==> config.mk <==
export PLATFORM = asap7
export DESIGN_NAME = logic_op_resp
export DESIGN_NICKNAME = d
export VERILOG_FILES = /design/src/rtl/logic_op_resp.sv
export SDC_FILE = /design/constraint.sdc
export NUM_CORES = 1
export LEC_CHECK = 0
export BUFFER_PORTS_ARGS = -buffer_cell BUFx3_ASAP7_75t_R
export CORE_MARGIN = 2.5
export CORE_UTILIZATION = 42
export CORNER = TC
export DETAILED_ROUTE_END_ITERATION = 8
export PLACE_DENSITY = 0.62
export SETUP_SLACK_MARGIN = 2.0
export SKIP_CTS_REPAIR_TIMING = 1
export SLEW_MARGIN = 20
export SYNTH_ARGS = -nofsm -noshare
export SYNTH_HDL_FRONTEND = slang
export SYNTH_SLANG_ARGS = --single-unit
==> constraint.sdc <==
# times in ps, capacitances in fF
create_clock -name clk -period 330 [get_ports clk]
set_clock_uncertainty 5 [all_clocks]
set_input_delay 33 -clock clk [delete_from_list [all_inputs] [get_ports clk]]
set_output_delay 33 -clock clk [all_outputs]
set_load 3 [all_outputs]
==> src/rtl/logic_op_resp.sv <==
// Logical-op unit (AND/OR/NOT) with a result FIFO and error counter.
// Ports: clk, rst, in_* request handshake, out_* response head, err_count.
module logic_op_resp #(
  parameter int WIDTH = 3,
  parameter int DEPTH = 4
) (
  input  logic             clk,
  input  logic             rst,
  input  logic             in_valid,
  output logic             in_ready,
  input  logic [1:0]       in_op,
  input  logic [WIDTH-1:0] in_a,
  input  logic [WIDTH-1:0] in_b,
  output logic             out_valid,
  input  logic             out_ready,
  output logic [WIDTH-1:0] out_c,
  output logic             out_err,
  output logic [7:0]       err_count
);

  localparam int AW = $clog2(DEPTH);
  localparam int CW = AW + 1;

  logic [WIDTH:0]  mem_q [DEPTH];
  logic [WIDTH:0]  mem_d [DEPTH];
  logic [AW-1:0]   wr_ptr_q, wr_ptr_d;
  logic [AW-1:0]   rd_ptr_q, rd_ptr_d;
  logic [CW-1:0]   count_q, count_d;
  logic [7:0]      err_cnt_q, err_cnt_d;

  logic [WIDTH-1:0] res;
  logic             res_err;
  logic             push;
  logic             pop;

  // Full/empty come only from registered occupancy, so a pop never
  // opens in_ready in the same cycle.
  assign in_ready  = (count_q < CW'(DEPTH));
  assign out_valid = (count_q != '0);
  assign push      = in_valid && in_ready;
  assign pop       = out_valid && out_ready;
  assign err_count = err_cnt_q;

  always_comb begin
    out_c   = '0;
    out_err = 1'b0;
    if (out_valid) begin
      out_c   = mem_q[rd_ptr_q][WIDTH-1:0];
      out_err = mem_q[rd_ptr_q][WIDTH];
    end
  end

  always_comb begin
    res     = '0;
    res_err = 1'b0;
    unique case (in_op)
      2'b00: res[0] = (|in_a) && (|in_b);
      2'b01: res[0] = (|in_a) || (|in_b);
      2'b10: res[0] = (in_a == '0);
      default: res_err = 1'b1;
    endcase
  end

  always_comb begin
    mem_d     = mem_q;
    wr_ptr_d  = wr_ptr_q;
    rd_ptr_d  = rd_ptr_q;
    count_d   = count_q;
    err_cnt_d = err_cnt_q;
    if (push) begin
      mem_d[wr_ptr_q] = {res_err, res};
      // DEPTH is a power of two, so the pointer wraps naturally.
      wr_ptr_d = wr_ptr_q + AW'(1);
    end
    if (pop) begin
      rd_ptr_d = rd_ptr_q + AW'(1);
    end
    unique case ({push, pop})
      2'b10:   count_d = count_q + CW'(1);
      2'b01:   count_d = count_q - CW'(1);
      default: count_d = count_q;
    endcase
    if (push && res_err && (err_cnt_q != 8'hff)) begin
      err_cnt_d = err_cnt_q + 8'd1;
    end
  end

  always_ff @(posedge clk) begin
    if (rst) begin
      wr_ptr_q  <= '0;
      rd_ptr_q  <= '0;
      count_q   <= '0;
      err_cnt_q <= '0;
    end else begin
      wr_ptr_q  <= wr_ptr_d;
      rd_ptr_q  <= rd_ptr_d;
      count_q   <= count_d;
      err_cnt_q <= err_cnt_d;
    end
  end

  // Storage needs no reset: the head is masked while empty.
  always_ff @(posedge clk) begin
    mem_q <= mem_d;
  end

endmodule
* After elaboration in Yosys (flattened, before gate mapping)
Cells that the tools add are included.
Storage, ports and cells: bits in read-only memories 0, bits in latches 0, register bits after elaboration 31, bits in writable memories 0, output and inout bits 14, logic and storage cells 49, bits of input ports 12, memories 0
Cells by class: add/subtract/negate cells 5, bitwise operators 2, multiply operators 0, multiplexer cells 11, equal/unequal tests 5, reduce and logical (&&, ||, !) cells 14, shifts and indexed selects 0, magnitude comparators 4, div/mod/pow operators 0
Operators with widths (number):
- $bwmux W16 | 1
- $mux W4 | 3
- $reduce_or A3 Y1 | 3
- $add A8 B1 Y8 const B | 1
- $bmux W4 S2 | 1
- $demux W4 S2 | 1
- $ne A8 B8 Y1 const B | 1
- $ge A3 B3 Y1 const B | 2
- $logic_and A1 B1 Y1 | 6
- $not A2 Y3 | 2
- $pmux W3 S2 | 1
- $add A2 B1 Y2 const B | 2
- $eq A2 B1 Y1 const B | 2
- $eq A2 B2 Y1 const B | 2
- $add A3 B1 Y3 const B | 1
- $logic_not A3 Y1 | 1
- $lt A3 B1 Y1 const B | 1
- $lt A3 B3 Y1 const B | 1
- $mux W3 | 1
- $pmux W1 S3 | 1
- $reduce_bool A3 Y1 | 1
- $sub A3 B1 Y3 const B | 1
- $logic_not A2 Y1 | 1
- $mux W1 | 2
- 2 further kinds | 2

* Logic depth before layout (Yosys ltp)
Gate-level depths: netlist of the first run.
word-level depth 6, gate-level depth with buffers 5, depth with buffers taken out 4

* Least setup slack after synthesis of the first run
OpenSTA, ideal clock, no wires.
path kind reg-to-reg, start point register count_q[2], end point register count_q[1], cell stages (with the launch flop) 5, arrival 218.7 ps, buffers on the path 0, library setup time 19.5 ps, clock period less this slack 243.3 ps, data required time 305.5 ps, setup slack 86.7 ps, path through DFFHQNx1 -> NAND3x1 -> AND4x1 -> OA211x2 -> AO21x1
On the way: word-level cells in the longest chain between the ends 4, elaborated cells between the ends (all ways) 8, those cells by class order compare (1); eq/ne (2); mux (1); reduce/logical (4)
RTL lines:
- from (decl) | line 28 | logic [CW-1:0] count_q, count_d;
- from (signal assigned) | line 97 | count_q <= count_d;
- $reduce_bool A3 Y1 (*) | line 39 | assign out_valid = (count_q != '0);
- via out_valid | line 14 | output logic out_valid,
- $logic_and A1 B1 Y1 (*) | line 41 | assign pop = out_valid && out_ready;
- $eq A2 B1 Y1 or $eq A2 B2 Y1 (tied branches) | line 78 | unique case ({push, pop})
- $pmux W3 S2 or $reduce_bool A2 Y1 (tied branches)
Mark *: on every way through the listed nets, which the timed path passes. The rest lies on a longest branch. A chain may end at the register's enable or synchronous reset.

* Final worst setup path of the first run
start point register rd_ptr_q[1], end point output port out_c[0]
On the way: word-level cells in the longest chain between the ends 5
RTL lines:
- from (decl) | line 27 | logic [AW-1:0] rd_ptr_q, rd_ptr_d;
- from (signal assigned) | line 96 | rd_ptr_q <= rd_ptr_d;
- $not A2 Y3 (not written as such) | line 48 | out_c = mem_q[rd_ptr_q][WIDTH-1:0];
- $bmux W4 S2 | line 48
- $mux W4 (2 in series)
- $mux W3 | line 47 | if (out_valid) begin
- to (decl) | line 16 | output logic [WIDTH-1:0] out_c,
Every way passes these cells. The select of a mux whose other input is x is not followed.

==> results of run 1 <==
cells by family after synthesis:
group / count (synthesis)
AO/OA/AOI/OAI: 32
other: 1
XOR/XNOR: 5
AND/OR/NAND/NOR: 56
buffers and inverters: 24
flip-flops: 23
adder cells (fa/ha/maj): 1
sequential cells by signal (all words and copies together) (netlist names):
| name | flops |
|---|---|
| mem_q | 8 |
| count_q | 3 |
| wr_ptr_q | 2 |
| rd_ptr_q | 2 |
| err_count | 8 |
metal layers:
layer  global-route usage  share of wire  vias up
M1                      -              -      520
M6                      0              0        0
M4                 0.0179          0.087       22
M7                      0              0        -
M3                 0.0614           0.47       45
M2                 0.0636           0.38      616
M5                 0.0134          0.063        0
Yosys cell counts, drive strengths merged:
| cell type | n |
|---|---|
| BUF | 6 |
| OR4 | 3 |
| TIELO | 1 |
| NOR3 | 2 |
| XNOR2 | 5 |
| NOR2 | 10 |
| AND4 | 2 |
| DFFHQN | 23 |
| OR3 | 11 |
| INV | 18 |
| NAND2 | 12 |
| NAND3 | 1 |
| AND3 | 7 |
| MAJ | 1 |
| AND2 | 7 |
| OAI21 | 5 |
| OA21 | 7 |
| OR5 | 1 |
| AO21 | 10 |
| AO221 | 1 |
| AOI21 | 2 |
| OA211 | 7 |
final cells by class:
type	count	area, µm²
Inverter	18	0.787
Clock buffer	4	0.423
Multi-Input combinational cell	94	9.61
Sequential cell	23	6.71
Tie cell	2	0.0875
Tap cell	46	1.34
Fill cell	226	18.9
Timing Repair Buffer	24	2.08
report_power, final:
part / internal (mW) / switching (mW) / leakage, nW
registers: 0.106 / 0.0148 / 5.13
logic: 0.0457 / 0.0332 / 12.8
clock network: 0.0221 / 0.0261 / 0.512
how the worst max path moves through the flow:
stage                             from      endpoint  slack, ps  depth (start not counted)
final                      rd_ptr_q[1]      out_c[0]         53                          4
after global routing       rd_ptr_q[1]       out_err         44                          4
after CTS                  rd_ptr_q[1]      out_c[0]         53                          4
after detailed placement  err_count[0]  err_count[6]         72                          4
after global placement    err_count[0]  err_count[6]         76                          4
after floorplan             count_q[2]    count_q[1]         87                          4
metrics by stage:
step	total power [mW]	instance area, µm²	utilization	setup WS (ps)
3_5_place_dp	0.204	20.5	0.515	71.9
3_3_place_gp	0.204	20.5	0.515	75.5
2_1_floorplan	0.188	17.7	-	86.7
5_1_grt	0.257	21.0	0.527	43.9
6_report	0.248	21.0	0.527	53.0
4_1_cts	0.249	21.0	0.525	53.1
critical path: cells and delay by family (launching register included):
kind,cells,cell delay [ps]
buf+inv,1,21
compound gates,2,60
simple gates,1,16
flops,1,91
==> out/metrics.csv, run 1 <==
stage;metric;value;unit
status;status;finished clean;
floorplan;Rows;23;
hold_path;hold depth;3;
job;max_cap viols;0;
timing;Slew HR;0.744;
cells_and_area;fin cells;211;
placement;IO buf count;23;
yosys;Compound-Gate Fraction of Synth Area;0.191;
timing;setup violators final;0;
routing;post-DR wirelength/cell;1.59;µm
pwr;Pleak;18.4;nW
clocking;CTS Buffer Depth;2;
routing;M4 Routed Length;29;µm
routing;DRC Markers;0;
hold_path;min-delay worst type;in2reg;
global_route;vias in the first global route;1165;
yosys;share of the synthesized area in the top cell type;0.380;
floorplan;Initial Utilization;0.442;
global_route;GRT Overall Usage;0.0320;
yosys;largest family of logic cells by synthesized area;simple AND/OR/NAND/NOR gates;
hold_path;Hold EP;count_q[2];
timing;slew at the pin closest to its max-slew limit;82.0;ps
timing;Hold Fails Final Rpt;0;
yosys;Mapped Area;17.7;µm²
global_route;total grt overflow;0;
routing;via count;1203;
yosys;synthesized instance count;142;
timing;setup repair after global routing missed its margin;no;
floorplan;Top Ports;26;
routing;routed length on M3;156;µm
global_route;first-pass GRT wire length;547;µm
floorplan;area of the core;39.9;µm²
yosys;flops & latches, synth;23;
timing;hold_ws;1.02;ps
cells_and_area;Ant. Diodes;0;
timing;setup TNS;0;ps
cells_and_area;most frequent cells in the layout;DFFHQNx1, BUFx3, INVx1;
cells_and_area;proportion of layout cells with a drive suffix above 1;0.352;
timing;crit path time final;277;ps
routing;DR iter-0 viols;57;
critical_path;Worst Path Required;292;ps
yosys;post-synthesis adder-cell area fraction;0.00743;
critical_path;Worst R2R Path Depth;4;
cells_and_area;Final #Nets;178;
clocking;clk sinks;23;
placement;GP Congestion;0.480;
global_route;largest net degree at the start of global routing;14;
hold_path;hold_sp;rst;
critical_path;Max FO, Critical Path;9;
placement;placed cell count;206;
timing;f_max;3610;MHz
timing;Final period util;0.839;
clocking;Clk Latency, worst-skew pair;50;ps
routing;drt first pass iters;2;
critical_path;Worst R2R End;err_count[6];
floorplan;Die W;11.5;µm
routing;M2 WL;128;µm
routing;post-route ant nets;0;
clocking;clk root buf;BUFx2;
yosys;cell taking the most area after synthesis;DFFHQNx1;
critical_path;CP endpoint kind;output pin;
pwr;Worst IR Drop VDD;2.87;mV
yosys;synthesized area per cell;0.124;µm²
yosys;register area share after synthesis;0.380;
floorplan;Die Y;11.5;µm
critical_path;reg2reg start;err_count[0];
floorplan;Die ar.;132;µm²
yosys;yosys warns;1;
clocking;Reg clk slew, reported paths;40;ps
yosys;Simple-Gate Fraction of Synth Area;0.301;
clocking;H-Tree Level Count;1;
clocking;TritonCTS clock tree;built;
critical_path;max incr delay on CP;91;ps
clocking;CTS Buf Count;3;
critical_path;Slowest cell on crit path;DFFHQNx1;
critical_path;kind of critical path;reg2out;
cells_and_area;synth-to-layout area growth;19.2;%
critical_path;element type at the critical path start;register;
pwr;PwrDens;11800;nW/µm²
yosys;synth top area cells;DFFHQNx1, NAND2x1, OR3x1;
critical_path;crit path DAT;239;ps
critical_path;crit-path cells;NAND2x1, OA211x2, OA21x2, BUFx3;
yosys;post-synth cell types;25;
routing;Routed WL;335;µm
critical_path;FF-to-FF setup slack;72;ps
yosys;xor-xnor portion of the synthesized cell area;0.0454;
timing;Slew Viols, Final;0;
placement;DP Wirelength;280;µm
routing;drt via density;5.70;
No activity file was read; power rests on OpenSTA's default activity.
==> run 2: changes to the inputs <==
Settings changed: ABC_AREA from default to 1, PLACE_DENSITY 0.62 to 0.61.
Clock period 330 ps to 271 ps, I/O delays scaled along.
==> out/metrics.csv, run 2 <==
stage;metric;value;unit
routing;DRC Markers;0;
critical_path;Top cell by count, worst path;AO21x1;
yosys;cell taking the most area after synthesis;DFFHQNx1;
routing;Routed WL;350;µm
floorplan;Rows;24;
pwr;Sw Share;0.325;
cells_and_area;Core Util, Final;0.540;
timing;Slew HR;0.815;
hold_path;hold_sp;out_ready;
global_route;grt peak-use layer;M3;
job;max_cap viols;0;
timing;Slew Viols, Final;0;
yosys;yosys warns;1;
routing;post-route ant nets;0;
yosys;ys flop type;DFFHQNx1;
global_route;M4 Use GR;0.0185;
routing;via count;1306;
cells_and_area;leading cell type in the layout, fill and taps excluded;INVx1;
pwr;Worst IR Drop VDD;2.16;mV
global_route;total grt overflow;0;
cells_and_area;synth-to-layout area growth;19.9;%
yosys;post-synth cell types;23;
pwr;Pleak;19.9;nW
critical_path;kind of critical path;reg2out;
critical_path;crit path DAT;228;ps
status;status;finished clean;
clocking;H-Tree Level Count;1;
routing;drt via density;5.42;
critical_path;Max FO, Critical Path;5;
pwr;Clock Power Share;0.176;
global_route;grt M2 use;0.0536;
clocking;CTS Buf Count;3;
yosys;synthesized instance count;164;
timing;setup violators final;0;
global_route;largest net degree at the start of global routing;13;
floorplan;Die W;11.9;µm
critical_path;max incr delay on CP;75;ps
clocking;Reg clk slew, reported paths;40;ps
yosys;synth top area cells;DFFHQNx1, AOI21x1, NAND2x1;
timing;setup TNS;0;ps
pwr;Flop pwr share;0.521;
placement;GP Congestion;0.529;
yosys;register area share after synthesis;0.337;
clocking;TritonCTS clock tree;built;
timing;setup repair after global routing missed its margin;no;
global_route;M3 Use GR;0.0662;
pwr;PwrDens;10900;nW/µm²
global_route;first-pass GRT wire length;574;µm
clocking;clk root buf;BUFx2;
floorplan;Top Ports;26;
floorplan;area of the core;44.1;µm²
yosys;count leader, synth;INVx1;
pwr;combinational group share of total power;0.302;
cells_and_area;most frequent cells in the layout;INVx1, BUFx3, NAND2x1, DFFHQNx1, NOR2x1;
hold_path;min-delay worst type;in2reg;
placement;IO buf count;23;
yosys;post-synthesis async set-or-reset flop share;0;
critical_path;crit-path cells;INVx1, AO21x1, AO21x1, AOI21x1, BUFx3;
pwr;net switching power;0.0841;mW
critical_path;CP endpoint kind;output pin;
cells_and_area;Ant. Diodes;0;
cells_and_area;Final #Nets;206;
timing;f_max;3850;MHz
yosys;flops & latches, synth;23;
pwr;power consumption;0.259;mW
cells_and_area;Design Area, Final;23.8;µm²
critical_path;Setup crit start;rd_ptr_q[0];
routing;post-DR wirelength/cell;1.45;µm
global_route;vias in the first global route;1307;
placement;placed cell area;23.1;µm²
floorplan;Initial Utilization;0.451;
critical_path;reg2reg start;count_q[2];
critical_path;Slowest cell on crit path;DFFHQNx1;
placement;DP Wirelength;302;µm
clocking;clk sinks;23;
global_route;GRT Overall Usage;0.0320;
yosys;share of the synthesized area in the top cell type;0.337;
yosys;synthesized area per cell;0.121;µm²
yosys;commonest cells in the netlist;INVx1, DFFHQNx1, NAND2x1;
timing;Hold Fails Final Rpt;0;
cells_and_area;proportion of layout cells with a drive suffix above 1;0.295;
floorplan;Die ar.;141;µm²
clocking;CTS Buffer Depth;2;
routing;drt first pass iters;3;
timing;slew at the pin closest to its max-slew limit;59.1;ps
yosys;Mapped Area;19.9;µm²
clocking;Clk Latency, worst-skew pair;49;ps
pwr;Int Power;0.175;mW
timing;crit path time final;260;ps
timing;Final period util;0.959;
floorplan;Die Y;11.9;µm
critical_path;Worst Path Required;239;ps
routing;DR iter-0 viols;22;
critical_path;element type at the critical path start;register;
-- run 2: changes by cell type after synthesis, sizes merged, moves of 4 or more --
| cell | delta |
|---|---|
| AOI21 | +15 |
| OR3 | -9 |
| OA21 | -4 |
| XNOR2 | -5 |
| OA211 | -7 |
| INV | +11 |
| AND2 | -4 |
| NAND2 | +12 |
| XOR2 | +4 |
| NOR2 | +15 |
-- run 2: cells by family after synthesis --
logic type / Yosys count / share of synthesized area
simple gates: 64 / 0.326
compound gates: 40 / 0.224
buf+inv: 32 / 0.0785
flops: 23 / 0.337
xor+xnor: 4 / 0.0323
other cells: 1 / 0.00220
-- run 2: critical path: cells and delay by family (launching register included) --
kind / cells / cell delay (ps)
AOI/OAI and AO/OA: 3 / 61
DFF: 1 / 75
buffers and inverters: 2 / 41
-- run 2: metrics by stage --
step           setup WS (ps)  instances  hold slack [ps]
2_1_floorplan           28.9        165             43.3
3_3_place_gp            38.0        233             47.1
3_5_place_dp            32.9        233             47.2
4_1_cts                -4.82        237            -10.9
5_1_grt                 2.65        241             4.82
6_report                11.1        241             6.02
-- run 2: worst paths after layout --
path	endpoint	slack, ps	cells past startpoint
setup / recovery	out_err	11	5
hold / removal	rd_ptr_q[0]	6	4
setup reg to reg	err_count[6]	29	8
hold reg to reg	mem_q[3]	45	1
-- run 2: power by group through the flow --
stage,logic (mW),registers (mW),clock network [mW]
after floorplan,0.0610,0.139,0
after global placement,0.0745,0.141,0
after detailed placement,0.0757,0.141,0
after CTS,0.0760,0.136,0.0470
after global routing,0.0829,0.136,0.0497
final,0.0783,0.135,0.0456
-- run 2: cell type report --
| cell class | count | area (µm²) |
|---|---|---|
| Clock buffer | 4 | 0.292 |
| Inverter | 29 | 1.34 |
| Tap cell | 48 | 1.40 |
| Multi-Input combinational cell | 108 | 11.6 |
| Timing Repair Buffer | 27 | 2.41 |
| Sequential cell | 23 | 6.74 |
| Tie cell | 2 | 0.0875 |
| Fill cell | 270 | 20.3 |
-- run 2: metal layers --
| layer | part of all wire | wire length, µm | vias up |
|---|---|---|---|
| M6 | 0 | 0 | 0 |
| M5 | 0.089 | 31 | 0 |
| M2 | 0.35 | 121 | 681 |
| M3 | 0.49 | 171 | 35 |
| M4 | 0.074 | 26 | 22 |
| M7 | 0 | 0 | - |
| M1 | - | - | 568 |
==> run 3: changes to the inputs <==
Settings changed: REMOVE_ABC_BUFFERS from default to 1.
==> out/metrics.csv, run 3 (synthesized netlist as in run 2, its figures left out) <==
stage;metric;value;unit
hold_path;hold_sp;rst;
routing;DR iter-0 viols;25;
floorplan;Die Y;11.9;µm
routing;post-DR wirelength/cell;1.44;µm
routing;DRC Markers;0;
floorplan;Top Ports;26;
floorplan;area of the core;44.1;µm²
cells_and_area;Fillers;259;
timing;Slew HR;0.815;
critical_path;Worst R2R End;err_count[6];
cells_and_area;Design Area, Final;24.0;µm²
critical_path;crit path DAT;225;ps
hold_path;Hold EP;err_count[2];
global_route;total grt overflow;0;
critical_path;reg2reg start;count_q[2];
timing;f_max;3880;MHz
clocking;clk root buf;BUFx2;
timing;crit path time final;258;ps
clocking;clk sinks;23;
timing;setup violators final;0;
global_route;GRT Overall Usage;0.0327;
timing;Final period util;0.950;
floorplan;Initial Utilization;0.451;
timing;Hold Fails Final Rpt;0;
timing;setup repair after global routing missed its margin;no;
timing;setup TNS;0;ps
critical_path;element type at the critical path start;register;
placement;pre-CTS setup slack;31.5;ps
critical_path;max incr delay on CP;83;ps
routing;drt first pass iters;2;
clocking;TritonCTS clock tree;built;
global_route;vias in the first global route;1292;
cells_and_area;leading cell type in the layout, fill and taps excluded;BUFx3;
floorplan;Die W;11.9;µm
cells_and_area;Ant. Diodes;0;
cells_and_area;synth-to-layout area growth;20.5;%
critical_path;Slowest cell on crit path;DFFHQNx2;
timing;Slew Viols, Final;0;
hold_path;min-delay worst type;in2reg;
placement;IO buf count;23;
timing;setup ws final;13.5;ps
cells_and_area;most frequent cells in the layout;BUFx3, INVx1, NAND2x1, DFFHQNx1, NOR2x1;
hold_path;hold depth;3;
placement;placed cell count;233;
timing;slew at the pin closest to its max-slew limit;59.1;ps
critical_path;FF-to-FF setup slack;37;ps
cells_and_area;proportion of layout cells with a drive suffix above 1;0.308;
pwr;Pleak;20.0;nW
pwr;power consumption;0.261;mW
clocking;H-Tree Level Count;1;
critical_path;kind of critical path;reg2out;
critical_path;CP endpoint kind;output pin;
job;max_cap viols;0;
routing;via count;1293;
critical_path;Worst Path Required;239;ps
pwr;Worst IR Drop VDD;1.90;mV
floorplan;Die ar.;141;µm²
routing;Routed WL;349;µm
global_route;largest net degree at the start of global routing;13;
clocking;CTS Buffer Depth;2;
status;status;finished clean;
floorplan;Rows;24;
placement;DP Wirelength;295;µm
pwr;PwrDens;10900;nW/µm²
clocking;CTS Buf Count;3;
critical_path;Worst R2R Path Depth;7;
placement;GP Congestion;0.529;
cells_and_area;Final #Nets;208;
routing;post-route ant nets;0;
critical_path;Max FO, Critical Path;5;
cells_and_area;fin cells;243;
clocking;Reg clk slew, reported paths;40;ps
routing;drt via density;5.32;
clocking;Clk Latency, worst-skew pair;50;ps
global_route;first-pass GRT wire length;588;µm
placement;placed cell area;23.1;µm²
critical_path;crit-path cells;NAND3x1, INVx1, AOI21x1, BUFx3;
## run 3: final cells by class
| class | instances | area [µm²] | share of cell area |
|---|---|---|---|
| clock buffers | 4 | 0.292 | 0.0122 |
| inverters | 29 | 1.36 | 0.0566 |
| multi-input cells | 108 | 11.6 | 0.483 |
| flip-flops and latches | 23 | 6.74 | 0.281 |
| well taps | 48 | 1.40 | 0.0584 |
| tie cells | 2 | 0.0875 | 0.00365 |
| repair buffers | 29 | 2.52 | 0.105 |
## run 3: critical path, delay by kind of cell (launching register included)
kind / cells / cell delay (ps)
AOI/OAI and AO/OA: 1 / 16
buffers and inverters: 2 / 45
DFF: 1 / 83
and+or+nand+nor: 1 / 31
## run 3: per-layer routing
metal,track usage,routed length [µm],vias up
M1,-,-,572
M2,0.0639,132,656
M3,0.0611,161,49
M4,0.0217,39,16
M5,0.0133,16,0
M6,0,0,0
M7,0,0,-
## run 3: how the worst max path moves through the flow
stage | from | endpoint | slack, ps | cells after the start
6_report | count_q[2] | out_err | 13 | 4
5_1_grt | count_q[2] | out_c[0] | 2 | 4
4_1_cts | rd_ptr_q[1] | out_err | -3 | 5
3_5_place_dp | count_q[2] | err_count[6] | 32 | 7
3_3_place_gp | count_q[2] | err_count[6] | 39 | 7
2_1_floorplan | count_q[2] | err_count[6] | 29 | 7
## run 3: power breakdown
part	internal [mW]	switching (mW)
sequential	0.124	0.0118
combinational	0.0371	0.0425
clock	0.0151	0.0304
## run 3: through the flow
| step | hold WS, ps | util |
|---|---|---|
| after floorplan | 16.8 | - |
| after global placement | 46.7 | 0.524 |
| after detailed placement | 47.3 | 0.524 |
| after CTS | -11.0 | 0.531 |
| after global routing | 3.38 | 0.543 |
| final | 4.97 | 0.543 |
